`src/rtl/find_prime_if.sv`:
```
/******************************************************************************
 * Module   : find_prime_if
 * Purpose  : Handshake bundle between the level-adjust block and find_prime.
 *            Optional searchCycles member when CYCLE_COUNT_EN is defined.
 * Revision : 1.0 - initial release
 ******************************************************************************/
`default_nettype none

interface find_prime_if #(
  parameter int WIDTH = 7
);
  logic             findPrimeEnable;
  logic [WIDTH-1:0] primeNumberInput;
  logic [WIDTH-1:0] primeNumberOutput;
  logic             primeValid;
  logic             busy;
`ifdef CYCLE_COUNT_EN
  logic [15:0]      searchCycles;

  modport master (
    output findPrimeEnable, primeNumberInput,
    input  primeNumberOutput, primeValid, busy, searchCycles
  );
  modport slave (
    input  findPrimeEnable, primeNumberInput,
    output primeNumberOutput, primeValid, busy, searchCycles
  );
`else
  modport master (
    output findPrimeEnable, primeNumberInput,
    input  primeNumberOutput, primeValid, busy
  );
  modport slave (
    input  findPrimeEnable, primeNumberInput,
    output primeNumberOutput, primeValid, busy
  );
`endif
endinterface

`default_nettype wire

```
`src/rtl/find_prime.sv`:
```
/******************************************************************************
 * Module   : find_prime
 * Purpose  : Finds the smallest prime >= a sampled candidate by trial division
 *            with repeated subtraction. Optional macro: CYCLE_COUNT_EN.
 * Revision : 1.0 - initial release
 ******************************************************************************/
`default_nettype none

module find_prime #(
  parameter int WIDTH = 7
) (
  input  logic         clk,
  input  logic         rst,
  find_prime_if.slave  bus
);

  localparam logic [2:0] S_IDLE = 3'd0;
  localparam logic [2:0] S_TEST = 3'd1;
  localparam logic [2:0] S_SUB  = 3'd2;
  localparam logic [2:0] S_NEXT = 3'd3;
  localparam logic [2:0] S_DONE = 3'd4;

  localparam logic [WIDTH-1:0] TWO     = WIDTH'(2);
  localparam logic [WIDTH-1:0] ONE     = WIDTH'(1);
  localparam logic [WIDTH-1:0] CAND_MAX = {WIDTH{1'b1}};

  logic [2:0]       state_q, state_d;
  logic [WIDTH-1:0] cand_q, cand_d;
  logic [WIDTH-1:0] div_q, div_d;
  logic [WIDTH-1:0] rem_q, rem_d;
  logic [WIDTH-1:0] out_q, out_d;
  logic             valid_q, valid_d;
  logic             busy_q, busy_d;
  logic             en_prev_q;

  logic             start;
  logic [2*WIDTH-1:0] div_sq;
  logic [2*WIDTH-1:0] cand_ext;

  assign start    = bus.findPrimeEnable & ~en_prev_q;
  assign div_sq   = {{WIDTH{1'b0}}, div_q} * {{WIDTH{1'b0}}, div_q};
  assign cand_ext = {{WIDTH{1'b0}}, cand_q};

  always_ff @(posedge clk or posedge rst) begin
    if (rst) begin
      state_q   <= S_IDLE;
      cand_q    <= '0;
      div_q     <= '0;
      rem_q     <= '0;
      out_q     <= '0;
      valid_q   <= 1'b0;
      busy_q    <= 1'b0;
      en_prev_q <= 1'b0;
    end else begin
      state_q   <= state_d;
      cand_q    <= cand_d;
      div_q     <= div_d;
      rem_q     <= rem_d;
      out_q     <= out_d;
      valid_q   <= valid_d;
      busy_q    <= busy_d;
      en_prev_q <= bus.findPrimeEnable;
    end
  end

  always_comb begin
    state_d = state_q;
    cand_d  = cand_q;
    div_d   = div_q;
    rem_d   = rem_q;
    out_d   = out_q;
    busy_d  = busy_q;
    valid_d = 1'b0;
    case (state_q)
      S_IDLE: begin
        if (start) begin
          cand_d  = (bus.primeNumberInput < TWO) ? TWO : bus.primeNumberInput;
          div_d   = TWO;
          busy_d  = 1'b1;
          state_d = S_TEST;
        end
      end
      S_TEST: begin
        // No divisor up to sqrt(cand) divided it, so cand is prime.
        if (div_sq > cand_ext) begin
          state_d = S_DONE;
        end else begin
          rem_d   = cand_q;
          state_d = S_SUB;
        end
      end
      S_SUB: begin
        if (rem_q >= div_q) begin
          rem_d = rem_q - div_q;
        end else if (rem_q == '0) begin
          state_d = S_NEXT;
        end else begin
          div_d   = div_q + ONE;
          state_d = S_TEST;
        end
      end
      S_NEXT: begin
        cand_d  = (cand_q == CAND_MAX) ? TWO : cand_q + ONE;
        div_d   = TWO;
        state_d = S_TEST;
      end
      S_DONE: begin
        out_d   = cand_q;
        valid_d = 1'b1;
        busy_d  = 1'b0;
        state_d = S_IDLE;
      end
      default: state_d = S_IDLE;
    endcase
  end

`ifdef CYCLE_COUNT_EN
  logic [15:0] cnt_q, cnt_d;
  logic [15:0] cyc_q, cyc_d;
  logic [15:0] cnt_inc;

  // Saturating count of busy cycles; the DONE cycle itself is included.
  assign cnt_inc = (cnt_q == 16'hFFFF) ? 16'hFFFF : cnt_q + 16'd1;

  always_ff @(posedge clk or posedge rst) begin
    if (rst) begin
      cnt_q <= '0;
      cyc_q <= '0;
    end else begin
      cnt_q <= cnt_d;
      cyc_q <= cyc_d;
    end
  end

  always_comb begin
    cnt_d = cnt_q;
    cyc_d = cyc_q;
    if (state_q == S_IDLE && start) begin
      cnt_d = '0;
    end else if (busy_q) begin
      cnt_d = cnt_inc;
    end
    if (state_q == S_DONE) begin
      cyc_d = cnt_inc;
    end
  end

  always_comb begin
    bus.searchCycles = cyc_q;
  end
`endif

  always_comb begin
    bus.primeNumberOutput = out_q;
    bus.primeValid        = valid_q;
    bus.busy              = busy_q;
  end

endmodule

`default_nettype wire

```
`src/flat_wrapper.sv`:
```
// flat-port wrapper written by rule: the top's interface ports become plain ports
module find_prime_flat 
#(
  parameter int WIDTH = 7
)
  (clk, rst, bus_findPrimeEnable, bus_primeNumberInput, bus_primeNumberOutput, bus_primeValid, bus_busy);
  find_prime_if #(.WIDTH(WIDTH)) bus_i ();
  input  logic clk;
  input  logic rst;
  input wire logic [$bits(bus_i.findPrimeEnable)-1:0] bus_findPrimeEnable;
  input wire logic [$bits(bus_i.primeNumberInput)-1:0] bus_primeNumberInput;
  output wire logic [$bits(bus_i.primeNumberOutput)-1:0] bus_primeNumberOutput;
  output wire logic [$bits(bus_i.primeValid)-1:0] bus_primeValid;
  output wire logic [$bits(bus_i.busy)-1:0] bus_busy;
  assign bus_i.findPrimeEnable = bus_findPrimeEnable;
  assign bus_i.primeNumberInput = bus_primeNumberInput;
  assign bus_primeNumberOutput = bus_i.primeNumberOutput;
  assign bus_primeValid = bus_i.primeValid;
  assign bus_busy = bus_i.busy;
  find_prime #(.WIDTH(WIDTH)) u_core (.clk(clk), .rst(rst), .bus(bus_i));
endmodule
```
`config.mk`:
```
export PLATFORM = asap7
export DESIGN_NAME = find_prime_flat
export DESIGN_NICKNAME = d
export VERILOG_FILES = /design/src/rtl/find_prime_if.sv /design/src/rtl/find_prime.sv /design/src/flat_wrapper.sv
export SDC_FILE = /design/constraint.sdc
export NUM_CORES = 1
export LEC_CHECK = 0
export BUFFER_PORTS_ARGS = -buffer_cell BUFx2_ASAP7_75t_R
export CORE_UTILIZATION = 40
export CORNER = TC
export CTS_CLUSTER_DIAMETER = 20
export DETAILED_ROUTE_END_ITERATION = 8
export PLACE_DENSITY = 0.67
export SKIP_LAST_GASP = 1
export SYNTH_ARGS = -nofsm -noshare
export SYNTH_HDL_FRONTEND = slang
export SYNTH_SLANG_ARGS = --single-unit
```
`constraint.sdc`:
```
# times in ps, capacitances in fF
create_clock -name clk -period 2060 [get_ports clk]
set_input_delay 206 -clock clk [delete_from_list [all_inputs] [get_ports clk]]
set_output_delay 206 -clock clk [all_outputs]
set_load 0.5 [all_outputs]
```
# Word level (Yosys, flattened, before mapping)

Index checks and enable logic that the tools add are counted.

Add/sub/neg operators: 3
$mul: 1
Order comparisons: 3
Eq/ne operators: 10
Muxes and demuxes: 19
Bitwise logic cells: 2
Reduce and logical (&&, ||, !) cells: 11

Operators by type and width:

| operator                                                                | count |
|---|---|
| 7-bit two-way mux                                                       | 8 |
| 7-bit one-hot mux with 2 select lines                                   | 2 |
| 7-bit one-hot mux with 3 select lines                                   | 1 |
| 7-bit by 1-bit adder with 7-bit output, second input constant           | 2 |
| 14-bit by 7-bit greater-than comparator with 1-bit output               | 1 |
| 7-bit by 7-bit multiplier with 14-bit output                            | 1 |
| 3-bit one-hot mux with 4 select lines                                   | 1 |
| 3-bit two-way mux                                                       | 3 |
| 7-bit equality test, second input constant                              | 1 |
| 7-bit >= comparator                                                     | 1 |
| 7-bit zero test                                                         | 1 |
| 7-bit by 2-bit < comparator with 1-bit output, second input constant    | 1 |
| 7-bit subtractor                                                        | 1 |
| 3-bit by 2-bit equality test with 1-bit output, second input constant   | 2 |
| 2-bit inequality test, second input constant                            | 3 |
| 2-bit AND reduction                                                     | 3 |
| 2-bit nonzero test                                                      | 3 |
| 2-bit by 1-bit inequality test with 1-bit output, second input constant | 2 |
| 4-bit AND reduction                                                     | 1 |
| 3-bit by 1-bit equality test with 1-bit output, second input constant   | 1 |
| 3-bit equality test, second input constant                              | 1 |
| 3-bit zero test                                                         | 1 |
| 3-bit AND reduction                                                     | 1 |
| 3-bit nonzero test                                                      | 1 |
| 5 further kinds                                                         | 6 |

Register bits after elaboration: 34
Bits of input ports: 10
Output and inout port bits: 9
Logic and storage cells: 57

# Longest topological paths before layout

Gate-level depths: netlist of run 1.

Depth in word-level cells: 4
Gate-level depth with buffers: 22
Depth with buffers taken out: 18

# Worst setup path after synthesis of run 1

No wires, ideal clock.

Kind: reg2reg
Start point: register u_core.div_q[5]
End point: register u_core.rem_q[3]
Setup time: 20.5 ps
Arrival: 739.5 ps
Data required time: 2039.5 ps
Setup slack: 1300.0 ps
Cell stages (with the launch flop): 23
Buffers on the path: 4
Clock period less this slack: 760.0 ps
Cells stage by stage: DFFASRHQNx1 -> BUFx2 -> BUFx2 -> OR2x2 -> BUFx2 -> OR3x1 -> INVx1 -> FAx1 -> INVx1 -> FAx1 -> FAx1 -> AND2x2 -> MAJx2 -> INVx1 -> AO21x1 -> OA21x2 -> FAx1 -> INVx1 -> AND5x1 -> AND4x1 -> BUFx6f -> AO21x2 -> AO221x2

Cells in the longest elaborated chain, start to end: 4
Elaborated cells between the ends (all ways): 6
Those cells by class: mul (1); order compare (2); eq/ne (2); reduce/logical (1)

RTL lines:

| element                                                   | line             | source |
|---|---|---|
| start: declaration                                        | find_prime.sv:29 | `logic [WIDTH-1:0] div_q, div_d;` |
| start signal: assignment                                  | find_prime.sv:57 | `div_q <= div_d;` |
| 7-bit by 7-bit multiplier with 14-bit output              | find_prime.sv:41 | `assign div_sq = {{WIDTH{1'b0}}, div_q} * {{WIDTH{1'b0}}, div_q};` |
| 14-bit by 7-bit greater-than comparator with 1-bit output | find_prime.sv:85 | `if (div_sq > cand_ext) begin` |
| 2-bit inequality test (no line)                           | -                |  |
| 3-bit AND reduction (no line) (*)                         | -                |  |
| end signal: assignment                                    | find_prime.sv:58 | `rem_q <= rem_d;` |
| end: declaration                                          | find_prime.sv:30 | `logic [WIDTH-1:0] rem_q, rem_d;` |

Every way passes the cells marked *; elsewhere a longest branch is shown, timed or not.
A chain may end at the register's enable or synchronous reset.

# Final worst setup path of run 1

Start point: register u_core.div_q[4]
End point: register u_core.rem_q[3]

The elaborated chain is that of the path after synthesis.

==> results of run 1 <==
## worst max-delay path: stages (launching register included)
cell                     delay [ps]
DFFASRHQNx1_ASAP7_75t_R         125
NOR2x1_ASAP7_75t_R               68
FAx1_ASAP7_75t_R                 62
INVx1_ASAP7_75t_R                22
FAx1_ASAP7_75t_R                 40
INVx1_ASAP7_75t_R                18
FAx1_ASAP7_75t_R                 68
FAx1_ASAP7_75t_R                103
AND2x2_ASAP7_75t_R               37
MAJx2_ASAP7_75t_R                27
INVx1_ASAP7_75t_R                13
AO21x1_ASAP7_75t_R               18
OA21x2_ASAP7_75t_R               23
FAx1_ASAP7_75t_R                 43
INVx1_ASAP7_75t_R                14
AND5x1_ASAP7_75t_R               41
AND4x1_ASAP7_75t_R               66
AO21x2_ASAP7_75t_R               46
AO221x2_ASAP7_75t_R              37
## sequential cells by signal, indices dropped and copies added (netlist names)
signal,count
u_core.cand_q,7
u_core.bus.busy,1
u_core.bus.primeNumberOutput,7
u_core.bus.primeValid,1
u_core.en_prev_q,1
u_core.state_q,3
u_core.div_q,7
u_core.rem_q,7
## area by class of cell
cell class                      count  area, sq um  area share
Multi-Input combinational cell    256         29.8       0.577
Tap cell                           80         2.33      0.0452
Timing Repair Buffer               19         1.40      0.0271
Inverter                           63         2.76      0.0534
Clock buffer                        7        0.889      0.0172
Tie cell                           34         1.49      0.0288
Sequential cell                    34         12.9       0.250
Clock inverter                      1       0.0875     0.00169
## cell usage in the layout (no fill, tap or decap), types with 13 or more instances in the layout
cell type / instances
AND3x1_ASAP7_75t_R: 13
AO21x1_ASAP7_75t_R: 24
BUFx2_ASAP7_75t_R: 18
DFFASRHQNx1_ASAP7_75t_R: 34
INVx1_ASAP7_75t_R: 63
NAND2x1_ASAP7_75t_R: 17
NOR2x1_ASAP7_75t_R: 20
OA21x2_ASAP7_75t_R: 15
OR3x1_ASAP7_75t_R: 23
TIEHIx1_ASAP7_75t_R: 34
XNOR2x2_ASAP7_75t_R: 13
## metrics by stage
stage,worst slack (ps),hold slack (ps),cell area [sq um],utilization,instances
floorplan,1300,55.0,48.8,-,410
detailed placement,1167,56.7,50.7,0.432,486
finish,1164,56.7,51.6,0.441,494
global route,1117,57.2,51.6,0.441,494
CTS,1164,56.7,51.6,0.441,494
global placement,1188,58.4,50.7,0.432,486
## worst min path at each step
stage / start / endpoint / slack [ps] / cells after the start
3_5_place_dp: u_core.rem_q[6] / u_core.rem_q[6] / 57 / 1
3_3_place_gp: u_core.rem_q[6] / u_core.rem_q[6] / 58 / 1
4_1_cts: u_core.rem_q[6] / u_core.rem_q[6] / 57 / 1
5_1_grt: u_core.rem_q[6] / u_core.rem_q[6] / 57 / 1
6_report: u_core.rem_q[6] / u_core.rem_q[6] / 57 / 1
2_1_floorplan: u_core.rem_q[6] / u_core.rem_q[6] / 55 / 1
## logic make-up (layout without fill, tap and decap cells)
logic type / after synthesis / count (layout)
other: 1 / 34
AND/OR/NAND/NOR: 114 / 114
buffers and inverters: 86 / 90
AO/OA/AOI/OAI: 95 / 95
flip-flops: 34 / 34
XOR/XNOR: 23 / 23
adder cells (fa/ha/maj): 24 / 24
## power groups by stage
stage | logic, mW | registers [mW] | clock network [mW]
after floorplan | 0.0691 | 0.0354 | 0
after global placement | 0.0702 | 0.0414 | 0
after detailed placement | 0.0705 | 0.0415 | 0
after CTS | 0.0709 | 0.0410 | 0.0156
after global routing | 0.0748 | 0.0420 | 0.0161
final | 0.0710 | 0.0411 | 0.0154
## metal layers
| layer | vias up | global-route usage | share of wire |
|---|---|---|---|
| M7 | - | 0 | 0 |
| M6 | 0 | 0 | 0 |
| M5 | 0 | 0.0210 | 0.029 |
| M4 | 29 | 0.00894 | 0.071 |
| M3 | 211 | 0.143 | 0.51 |
| M2 | 1999 | 0.166 | 0.39 |
| M1 | 1291 | - | - |
==> out/results.md, run 1 <==
## Yosys
* 0.244 — Compound-Gate Fraction of Synth Area
* 377 — number of standard cells after synthesis
* 34 — number of register bits inferred by synthesis
* DFFASRHQNx1_ASAP7_75t_R — predominant post-synthesis flop cell
* 0.272 — sequential cell area fraction in the yosys report
* compound AO/OA/AOI/OAI gates — dominant combinational cell family by area after synthesis
* 0.0850 — adder and majority gate portion of the synthesized area
* 1.00 — ys async rst share
* 40 — synth unique cells
* 0.272 — share of the synthesized area in the top cell type
* 0.126 sq um — Avg Inst Size Synth
* 0.0794 — post-synthesis share of cell area spent on xor and xnor gates
* 47.4 sq um — total standard cell area after synthesis
* 0.221 — Simple-Gate Fraction of Synth Area
* DFFASRHQNx1_ASAP7_75t_R — leading area contributor after synthesis
* INVx1_ASAP7_75t_R (63), DFFASRHQNx1_ASAP7_75t_R (34), AO21x1_ASAP7_75t_R (24), OR3x1_ASAP7_75t_R (23), NOR2x1_ASAP7_75t_R (20) — top cells by count, synth
* 1 — synth warn
* DFFASRHQNx1_ASAP7_75t_R (27%), INVx1_ASAP7_75t_R (5.8%), FAx1_ASAP7_75t_R (5.2%) — ranking of synthesized cells by area
* INVx1_ASAP7_75t_R — most numerous cell in the Yosys netlist

## Placed design
* 697 um — HPWL Detailed
* 18 — number of buffers added on ports
* 0.564 — GP Congestion

## Floorplanning
* 12.9 um — Die X-Extent
* 117 sq um — core outline area
* 19 — number of primary I/O pins
* 166 sq um — area enclosed by the die boundary
* 40 — placement row count
* 0.404 — Initial Util
* 12.9 um — chip height

## STA
* 156 ps — slew at the pin with the worst max-slew slack
* 0.513 — relative slew slack
* 0 — final slew viol count
* 0 — setup violation total in the final timing report
* 0.435 — final clock period utilization by the worst path
* 3.43 ps — final setup skew
* 0 — number of hold-slack violations in the final timing report
* 0 ps — Setup Total Neg Slack
* 1.12 GHz — maximum achievable frequency
* no — unrepaired setup endpoints after global routing
* 896 ps — time the final worst path needs with I/O delays and setup

## Drt
* 7.15 — vias per inst
* 65 um — routed length on M4
* 0 — count of antenna-violating nets left after detailed routing
* 4 — number of iterations in the first detailed-routing pass
* 918 um — DRT Wirelength
* 0 — Post-route DRC
* 94 — violation count after the first detailed-routing iteration
* 467 um — M3 Routed Length
* 357 um — WL M2
* 3530 — total via count after detailed routing
* 1.86 um — routed len/inst

## Clock network
* 22 ps — clock transition at the register clock pins on the worst setup and hold paths after CTS
* 34 — number of clock sinks
* 0 — Resized Gates After CTS
* 2 — maximum buffer depth of the clock tree
* 5 — Num CTS Buffers
* 56 ps — clock latency reported for the late side of the worst-skew pair
* 0 — CTS Hold Buffers Added
* built — CTS tree
* BUFx4_ASAP7_75t_R — root cell of the clock tree
* 2 — CTS H-Tree Depth
* 0 — post-CTS setup buffer count

## Power and ir drop
* 0.127 mW — overall power consumption
* 0.0715 mW — design internal power
* 0.557 — Comb pwr share
* 1060 uV — Peak VDD IR
* 0.439 — switching part of the total
* 0.0560 mW — switching component of the power
* 0.322 — register share of total power
* 0.121 — clock share of power
* 2470 mW/mm^2 — power per unit of standard cell area
* 39.6 nW — Leakage Power

## Final layout
* 0.280 — fraction of layout cells with a size suffix above 1
* 9.05% — area growth from synthesis to layout
* 616 — number of fill cells in the layout
* 435 — nets@finish
* 0 — final antenna diode count

## Setup path
* 18 — largest fanout on the critical path
* u_core.rem_q[3] — worst setup path end
* 935 ps — data arrival time of the critical path
* flip-flop — Setup crit start kind
* 2099 ps — worst endpoint required time
* flip-flop — capturing element type of the critical path
* u_core.div_q[4] — launching element of the worst setup path
* flip-flop to flip-flop — WS Path Type
* 18 — FF-to-FF path depth
* 1164 ps — FF-to-FF setup slack
* u_core.div_q[4] — start of the worst register-to-register path
* u_core.rem_q[3] — R2R Path End

## Run status
* finished, final reports clean — result of the run

## Global routing
* 0.0698 — total routing resource utilization after global routing
* 3215 — via count of the first global-routing pass
* 35 — maximum number of pins on one net before global-route repair
* 1.52 mm — global-route wire length before repair
* 0 — sum of overflow across all layers after global routing

## Worst hold path
* flip-flop to flip-flop — class of the worst hold path

## Run
* 0 — max-capacitance violation count

Note: power is estimated with default switching activity, not from simulation.
==> inputs of run 2 (changes only) <==
--- a/config.mk
+++ b/config.mk
@@ -5,6 +5,7 @@
 export SDC_FILE = /design/constraint.sdc
 export NUM_CORES = 1
 export LEC_CHECK = 0
+export ABC_AREA = 1
 export BUFFER_PORTS_ARGS = -buffer_cell BUFx2_ASAP7_75t_R
 export CORE_UTILIZATION = 40
 export CORNER = TC
==> constraint.sdc (replaced) <==
# times in ps, capacitances in fF
create_clock -name clk -period 855 [get_ports clk]
set_input_delay 85.5 -clock clk [delete_from_list [all_inputs] [get_ports clk]]
set_output_delay 85.5 -clock clk [all_outputs]
set_load 0.5 [all_outputs]
==> run 2 against run 1 <==
Global-route usage is 0.58 points lower. Synthesized cell count up 10%. Power shrank 50%. Die area is 4.5% higher. First-iteration DRC count shrank 59%. Critical path type unchanged. Largest power group is now clock. Highest routed layer unchanged.
==> out/results.md, run 2 <==
## Run status
* finished, final reports clean — result of the run

## Setup path
* 58 ps — FF-to-FF setup slack, -1106 ps
* u_core.div_q[1] — start of the worst register-to-register path
* 834 ps — data arrival time of the critical path, -101 ps
* flip-flop to flip-flop — WS Path Type
* 7 — largest fanout on the critical path, -11
* flip-flop — capturing element type of the critical path
* 893 ps — worst endpoint required time, -1207 ps
* u_core.rem_q[4] — R2R Path End
* 22 — FF-to-FF path depth, +4
* flip-flop — Setup crit start kind

## Drt
* 6.25 — vias per inst, -13%
* 0 — Post-route DRC, unchanged
* 1.57 um — routed len/inst, -15%
* 866 um — DRT Wirelength, -5.7%
* 0 — count of antenna-violating nets left after detailed routing, unchanged
* 2 — number of iterations in the first detailed-routing pass, -2
* 3445 — total via count after detailed routing, -2.4%
* 39 — violation count after the first detailed-routing iteration, -59%

## Yosys
* 39 — synth unique cells, -2.5%
* INVx1_ASAP7_75t_R — most numerous cell in the Yosys netlist
* DFFASRHQNx1_ASAP7_75t_R — predominant post-synthesis flop cell
* 1.00 — ys async rst share, unchanged
* 0.120 sq um — Avg Inst Size Synth, -4.5%
* DFFASRHQNx1_ASAP7_75t_R (26%), NAND2x1_ASAP7_75t_R (8.4%), NOR2x1_ASAP7_75t_R (7.5%) — ranking of synthesized cells by area
* INVx1_ASAP7_75t_R (77), NAND2x1_ASAP7_75t_R (48), NOR2x1_ASAP7_75t_R (43), DFFASRHQNx1_ASAP7_75t_R (34), AO21x1_ASAP7_75t_R (32) — top cells by count, synth
* DFFASRHQNx1_ASAP7_75t_R — leading area contributor after synthesis
* 34 — number of register bits inferred by synthesis, unchanged
* 49.9 sq um — total standard cell area after synthesis, +5.4%
* 416 — number of standard cells after synthesis, +10%
* 0.258 — sequential cell area fraction in the yosys report, -0.0138
* 1 — synth warn, unchanged
* 0.258 — share of the synthesized area in the top cell type, -0.0138

## Floorplanning
* 0.405 — Initial Util, +0.00118
* 173 sq um — area enclosed by the die boundary, +4.5%
* 13.2 um — Die X-Extent, +2.2%
* 13.2 um — chip height, +2.2%
* 19 — number of primary I/O pins, unchanged
* 41 — placement row count, +2.5%
* 123 sq um — core outline area, +5.1%

## Final layout
* 490 — nets@finish, +13%
* INVx1_ASAP7_75t_R — commonest non-fill, non-tap cell in the layout
* 10.2% — area growth from synthesis to layout
* 0.228 — fraction of layout cells with a size suffix above 1, -0.0520
* 667 — number of fill cells in the layout, +8.3%
* INVx1_ASAP7_75t_R (77), NAND2x1_ASAP7_75t_R (48), NOR2x1_ASAP7_75t_R (43), DFFASRHQNx1_ASAP7_75t_R (34), TIEHIx1_ASAP7_75t_R (34) — most used cells in the layout excluding fill and tap cells
* 0 — final antenna diode count, unchanged

## STA
* 58.5 ps — fin worst setup slack, -1106 ps
* 1.26 GHz — maximum achievable frequency, +12%
* 166 ps — slew at the pin with the worst max-slew slack, +10.1 ps
* 0 — number of hold-slack violations in the final timing report, unchanged
* 797 ps — time the final worst path needs with I/O delays and setup, -99.4 ps
* 0 — setup violation total in the final timing report, unchanged
* 4.15 ps — final setup skew, +0.721 ps
* 0.932 — final clock period utilization by the worst path, +0.497
* 0.481 — relative slew slack, -0.0317
* 0 ps — Setup Total Neg Slack, unchanged
* 0 — final slew viol count, unchanged
* no — unrepaired setup endpoints after global routing

## Worst hold path
* 1 — number of cells on the worst hold path, unchanged
* bus_findPrimeEnable — worst hold path startpoint
* u_core.en_prev_q — Endpoint, Worst Hold
* primary input to flip-flop — class of the worst hold path

## Placed design
* 715 um — HPWL Detailed, +2.6%
* 18 — number of buffers added on ports, unchanged
* 0.542 — GP Congestion, -3.8%
* 54.5 ps — Placement Setup Slack, -1113 ps

## Global routing
* 1.49 mm — global-route wire length before repair, -1.6%
* 0.0640 — total routing resource utilization after global routing, -0.00576
* 0 — sum of overflow across all layers after global routing, unchanged
* 35 — maximum number of pins on one net before global-route repair, unchanged
* 3336 — via count of the first global-routing pass, +3.8%

## Run
* 0 — max-capacitance violation count, unchanged

## Clock network
* 5 — Num CTS Buffers, unchanged
* 0 — Resized Gates After CTS, unchanged
* 0 — CTS Hold Buffers Added, unchanged
* 56 ps — clock latency reported for the late side of the worst-skew pair, about the same
* 0 — post-CTS setup buffer count, unchanged
* 34 — number of clock sinks, unchanged
* 2 — CTS H-Tree Depth, unchanged
* 2 — maximum buffer depth of the clock tree, unchanged
* BUFx4_ASAP7_75t_R — root cell of the clock tree
* 22 ps — clock transition at the register clock pins on the worst setup and hold paths after CTS, about the same
* built — CTS tree

## Power and ir drop
* 50.4 nW — Leakage Power, +27%
* 702 uV — Peak VDD IR, -33%
* 1160 mW/mm^2 — power per unit of standard cell area, -53%

-- run 2: changes by cell type in the layout (fill, tap and decap cells not counted), moves of 10 or more --
cell / change
MAJx2_ASAP7_75t_R: -10
OAI21x1_ASAP7_75t_R: +27
NOR2x1_ASAP7_75t_R: +23
OR2x2_ASAP7_75t_R: -10
XOR2x2_ASAP7_75t_R: +10
OR3x1_ASAP7_75t_R: -18
NAND2x1_ASAP7_75t_R: +31
INVx1_ASAP7_75t_R: +14
-- run 2: per-stage QoR --
| step | hold slack, ps | std cells | power, mW | utilization | cell area, sq um |
|---|---|---|---|---|---|
| after global placement | 58.6 | 543 | 0.0322 | 0.440 | 54.2 |
| after global routing | 26.2 | 551 | 0.0660 | 0.447 | 55.0 |
| after detailed placement | 59.3 | 543 | 0.0322 | 0.440 | 54.2 |
| after floorplan | 56.4 | 449 | 0.0309 | - | 51.3 |
| final | 29.5 | 551 | 0.0636 | 0.447 | 55.0 |
| after CTS | 28.8 | 551 | 0.0642 | 0.447 | 55.0 |
-- run 2: critical path, stage by stage, from the launching register on --
cell and delay, ps:
DFFASRHQNx1_ASAP7_75t_R 83, NOR2x1_ASAP7_75t_R 34, FAx1_ASAP7_75t_R 50, INVx1_ASAP7_75t_R 21, FAx1_ASAP7_75t_R 41, INVx1_ASAP7_75t_R 18, FAx1_ASAP7_75t_R 71, FAx1_ASAP7_75t_R 100
AND2x2_ASAP7_75t_R 39, MAJx2_ASAP7_75t_R 33, NAND2x1_ASAP7_75t_R 18, AOI21x1_ASAP7_75t_R 15, NOR2x1_ASAP7_75t_R 18, FAx1_ASAP7_75t_R 39, INVx1_ASAP7_75t_R 12, OA211x2_ASAP7_75t_R 36
NAND2x1_ASAP7_75t_R 16, NOR3x1_ASAP7_75t_R 22, NAND2x2_ASAP7_75t_R 21, NOR2x2_ASAP7_75t_R 15, AOI21x1_ASAP7_75t_R 42, NAND2x1_ASAP7_75t_R 19, NAND2x1_ASAP7_75t_R 14
-- run 2: worst max-delay path by stage --
stage	startpoint	endpoint	slack, ps	cells past startpoint
after floorplan	u_core.div_q[4]	u_core.rem_q[0]	81	23
after global placement	u_core.div_q[1]	u_core.rem_q[6]	75	22
after detailed placement	u_core.div_q[1]	u_core.rem_q[5]	54	22
after CTS	u_core.div_q[1]	u_core.rem_q[6]	54	22
after global routing	u_core.div_q[1]	u_core.rem_q[5]	7	22
final	u_core.div_q[1]	u_core.rem_q[4]	58	22
-- run 2: logic make-up after synthesis --
logic type      after synthesis  synth area share
xor+xnor                     20            0.0643
other cells                   1          0.000877
flops                        34             0.258
compound gates              109             0.237
fa+ha+maj                    14            0.0544
buf+inv                      93             0.101
simple gates                145             0.284
-- run 2: final cells by class --
type	instances	area, sq um	area share
tie	34	1.49	0.0270
clock buffer	6	0.685	0.0125
tap	82	2.39	0.0435
sequential	34	12.9	0.234
inverter	80	3.54	0.0644
multi-input combinational	288	31.9	0.581
clock inverter	2	0.146	0.00265
timing repair buffer	25	1.92	0.0350
-- run 2: where the power goes --
group | internal (mW) | switching (mW)
combinational | 0.000939 | 0.00262
clock | 0.0154 | 0.0169
sequential | 0.0276 | 0.0000154
total | 0.0440 | 0.0195
-- run 2: routing by layer --
layer,up-vias,track usage,routed length [um]
M7,-,0,0
M6,0,0,0
M5,0,0.0141,19
M4,23,0.00795,52
M3,147,0.147,478
M2,1913,0.139,316
M1,1362,-,-
==> inputs of run 3 (changes only) <==
--- a/config.mk
+++ b/config.mk
@@ -12,6 +12,7 @@
 export CTS_CLUSTER_DIAMETER = 20
 export DETAILED_ROUTE_END_ITERATION = 8
 export PLACE_DENSITY = 0.67
+export RECOVER_POWER = 100
 export SKIP_LAST_GASP = 1
 export SYNTH_ARGS = -nofsm -noshare
 export SYNTH_HDL_FRONTEND = slang
==> run 3 against run 2 <==
Sequential cell count unchanged. Sequential power about the same. Critical path depth is the same. Hold slack about the same. Worst setup slack did not move. Global-route usage did not move. Power hardly changed. Cell count unchanged. Maximum frequency is the same. First-iteration DRC count did not move. Wire length did not move. Highest routed layer unchanged.
==> out/results.md, run 3 (same netlist as run 2, synthesis figures left out) <==
## Clock network
* 56 ps — clock latency reported for the late side of the worst-skew pair, about the same
* built — CTS tree
* 0 — Resized Gates After CTS, unchanged
* 0 — CTS Hold Buffers Added, unchanged
* 2 — CTS H-Tree Depth, unchanged
* 34 — number of clock sinks, unchanged
* BUFx4_ASAP7_75t_R — root cell of the clock tree
* 5 — Num CTS Buffers, unchanged
* 2 — maximum buffer depth of the clock tree, unchanged
* 0 — post-CTS setup buffer count, unchanged
* 22 ps — clock transition at the register clock pins on the worst setup and hold paths after CTS, about the same

## Setup path
* flip-flop — capturing element type of the critical path
* u_core.div_q[1] — start of the worst register-to-register path
* NOR2x1 > FAx1 > INVx1 > FAx1 > INVx1 > FAx1 > FAx1 > AND2x2 > MAJx2 > NAND2x1 > AOI21x1 > NOR2x1 > FAx1 > INVx1 > OA211x2 > NAND2x1 > NOR3x1 > NAND2x2 > NOR2x2 > AOI21x1 > NAND2x1 > NAND2x1 — critical-path cell list
* u_core.div_q[1] — launching element of the worst setup path
* FAx1_ASAP7_75t_R — CP max-delay cell
* 834 ps — data arrival time of the critical path, about the same
* flip-flop to flip-flop — WS Path Type
* flip-flop — Setup crit start kind
* 22 — FF-to-FF path depth, unchanged
* 893 ps — worst endpoint required time, about the same
* 7 — largest fanout on the critical path, unchanged
* 100 ps — largest incremental delay on the critical path, about the same
* FAx1_ASAP7_75t_R — cell with the most instances on the worst path

## Global routing
* 0.0640 — total routing resource utilization after global routing, unchanged
* 0 — sum of overflow across all layers after global routing, unchanged
* 3336 — via count of the first global-routing pass, unchanged
* 35 — maximum number of pins on one net before global-route repair, unchanged
* 1.49 mm — global-route wire length before repair, unchanged

## STA
* 0.932 — final clock period utilization by the worst path, unchanged
* 1.26 GHz — maximum achievable frequency, unchanged
* 0 ps — Setup Total Neg Slack, unchanged
* 166 ps — slew at the pin with the worst max-slew slack, unchanged
* 0 — number of hold-slack violations in the final timing report, unchanged
* 0 — final slew viol count, unchanged
* 797 ps — time the final worst path needs with I/O delays and setup, unchanged
* 0.481 — relative slew slack, unchanged
* 0 — setup violation total in the final timing report, unchanged
* 4.16 ps — final setup skew, +0.000440 ps
* no — unrepaired setup endpoints after global routing
* 58.5 ps — fin worst setup slack, unchanged

## Final layout
* 10.2% — area growth from synthesis to layout, about the same
* 551 — Non-Filler Instances, unchanged
* 0.228 — fraction of layout cells with a size suffix above 1, unchanged
* 0 — final antenna diode count, unchanged
* INVx1_ASAP7_75t_R (77), NAND2x1_ASAP7_75t_R (48), NOR2x1_ASAP7_75t_R (43), DFFASRHQNx1_ASAP7_75t_R (34), TIEHIx1_ASAP7_75t_R (34) — most used cells in the layout excluding fill and tap cells
* 490 — nets@finish, unchanged
* 0.446 — final core utilization, about the same
* INVx1_ASAP7_75t_R — commonest non-fill, non-tap cell in the layout

## Power and ir drop
* 0.0635 mW — overall power consumption, about the same
* 50.4 nW — Leakage Power, about the same
* 702 uV — Peak VDD IR, about the same
* 1160 mW/mm^2 — power per unit of standard cell area, about the same

## Placed design
* 54.5 ps — Placement Setup Slack, unchanged
* 0.542 — GP Congestion, unchanged
* 715 um — HPWL Detailed, unchanged
* 18 — number of buffers added on ports, unchanged
* 543 — placed insts, unchanged

## Drt
* 0 — Post-route DRC, unchanged
* 1.57 um — routed len/inst, unchanged
* 0 — count of antenna-violating nets left after detailed routing, unchanged
* 39 — violation count after the first detailed-routing iteration, unchanged
* 2 — number of iterations in the first detailed-routing pass, unchanged
* 3445 — total via count after detailed routing, unchanged
* 6.25 — vias per inst, unchanged
* 866 um — DRT Wirelength, unchanged

## Floorplanning
* 13.2 um — Die X-Extent, unchanged
* 13.2 um — chip height, unchanged
* 0.405 — Initial Util, unchanged
* 41 — placement row count, unchanged
* 19 — number of primary I/O pins, unchanged
* 173 sq um — area enclosed by the die boundary, unchanged
* 123 sq um — core outline area, unchanged

## Run
* 0 — max-capacitance violation count, unchanged

## Worst hold path
* 1 — number of cells on the worst hold path, unchanged
* bus_findPrimeEnable — worst hold path startpoint
* primary input to flip-flop — class of the worst hold path

## Run status
* finished, final reports clean — result of the run

-- run 3: cell types whose count changed in the layout (fill, tap and decap cells not counted) --
cell	change
BUFx2_ASAP7_75t_R	+1
BUFx3_ASAP7_75t_R	-1
-- run 3: critical path, delay by kind of cell, from the launching register on --
kind | cells | cell delay, ps
AOI/OAI and AO/OA | 3 | 93
adders and majority gates | 6 | 334
buffers and inverters | 3 | 50
and+or+nand+nor | 10 | 214
DFF | 1 | 83
-- run 3: through the flow --
stage / cell area (sq um) / hold WS [ps]
2_1_floorplan: 51.3 / 56.4
3_3_place_gp: 54.2 / 58.6
3_5_place_dp: 54.2 / 59.3
4_1_cts: 55.0 / 28.8
5_1_grt: 55.0 / 26.2
6_report: 55.0 / 29.5
-- run 3: layer usage --
metal / part of all wire / vias up / global-route usage / wire (um)
M1: - / 1362 / - / -
M2: 0.36 / 1913 / 0.139 / 316
M3: 0.55 / 147 / 0.147 / 478
M4: 0.060 / 23 / 0.00795 / 52
M5: 0.022 / 0 / 0.0141 / 19
M6: 0 / 0 / 0 / 0
M7: 0 / - / 0 / 0
-- run 3: where the power goes --
part	switching (mW)	total (mW)	leakage [nW]	internal [mW]
Clock	0.0169	0.0323	0.989	0.0154
Sequential	0.0000154	0.0277	5.13	0.0276
Combinational	0.00262	0.00357	44.3	0.000908
-- run 3: worst paths after layout --
| path | endpoint | slack, ps |
|---|---|---|
| min reg2reg | u_core.bus.busy | 58 |
| max | u_core.rem_q[4] | 58 |
| max in group asynchronous | u_core.div_q[6] | 743 |
| min | u_core.en_prev_q | 29 |
| max reg2reg | u_core.rem_q[4] | 58 |
| min in group asynchronous | u_core.bus.primeNumberOutput[0] | 75 |
-- run 3: cell type report --
type | instances | area [sq um]
inverters | 80 | 3.54
clock buffers | 6 | 0.685
clock inverters | 2 | 0.146
tie cells | 34 | 1.49
flip-flops and latches | 34 | 12.9
multi-input cells | 288 | 31.9
repair buffers | 25 | 1.91
well taps | 82 | 2.39
fillers | 666 | 68.2
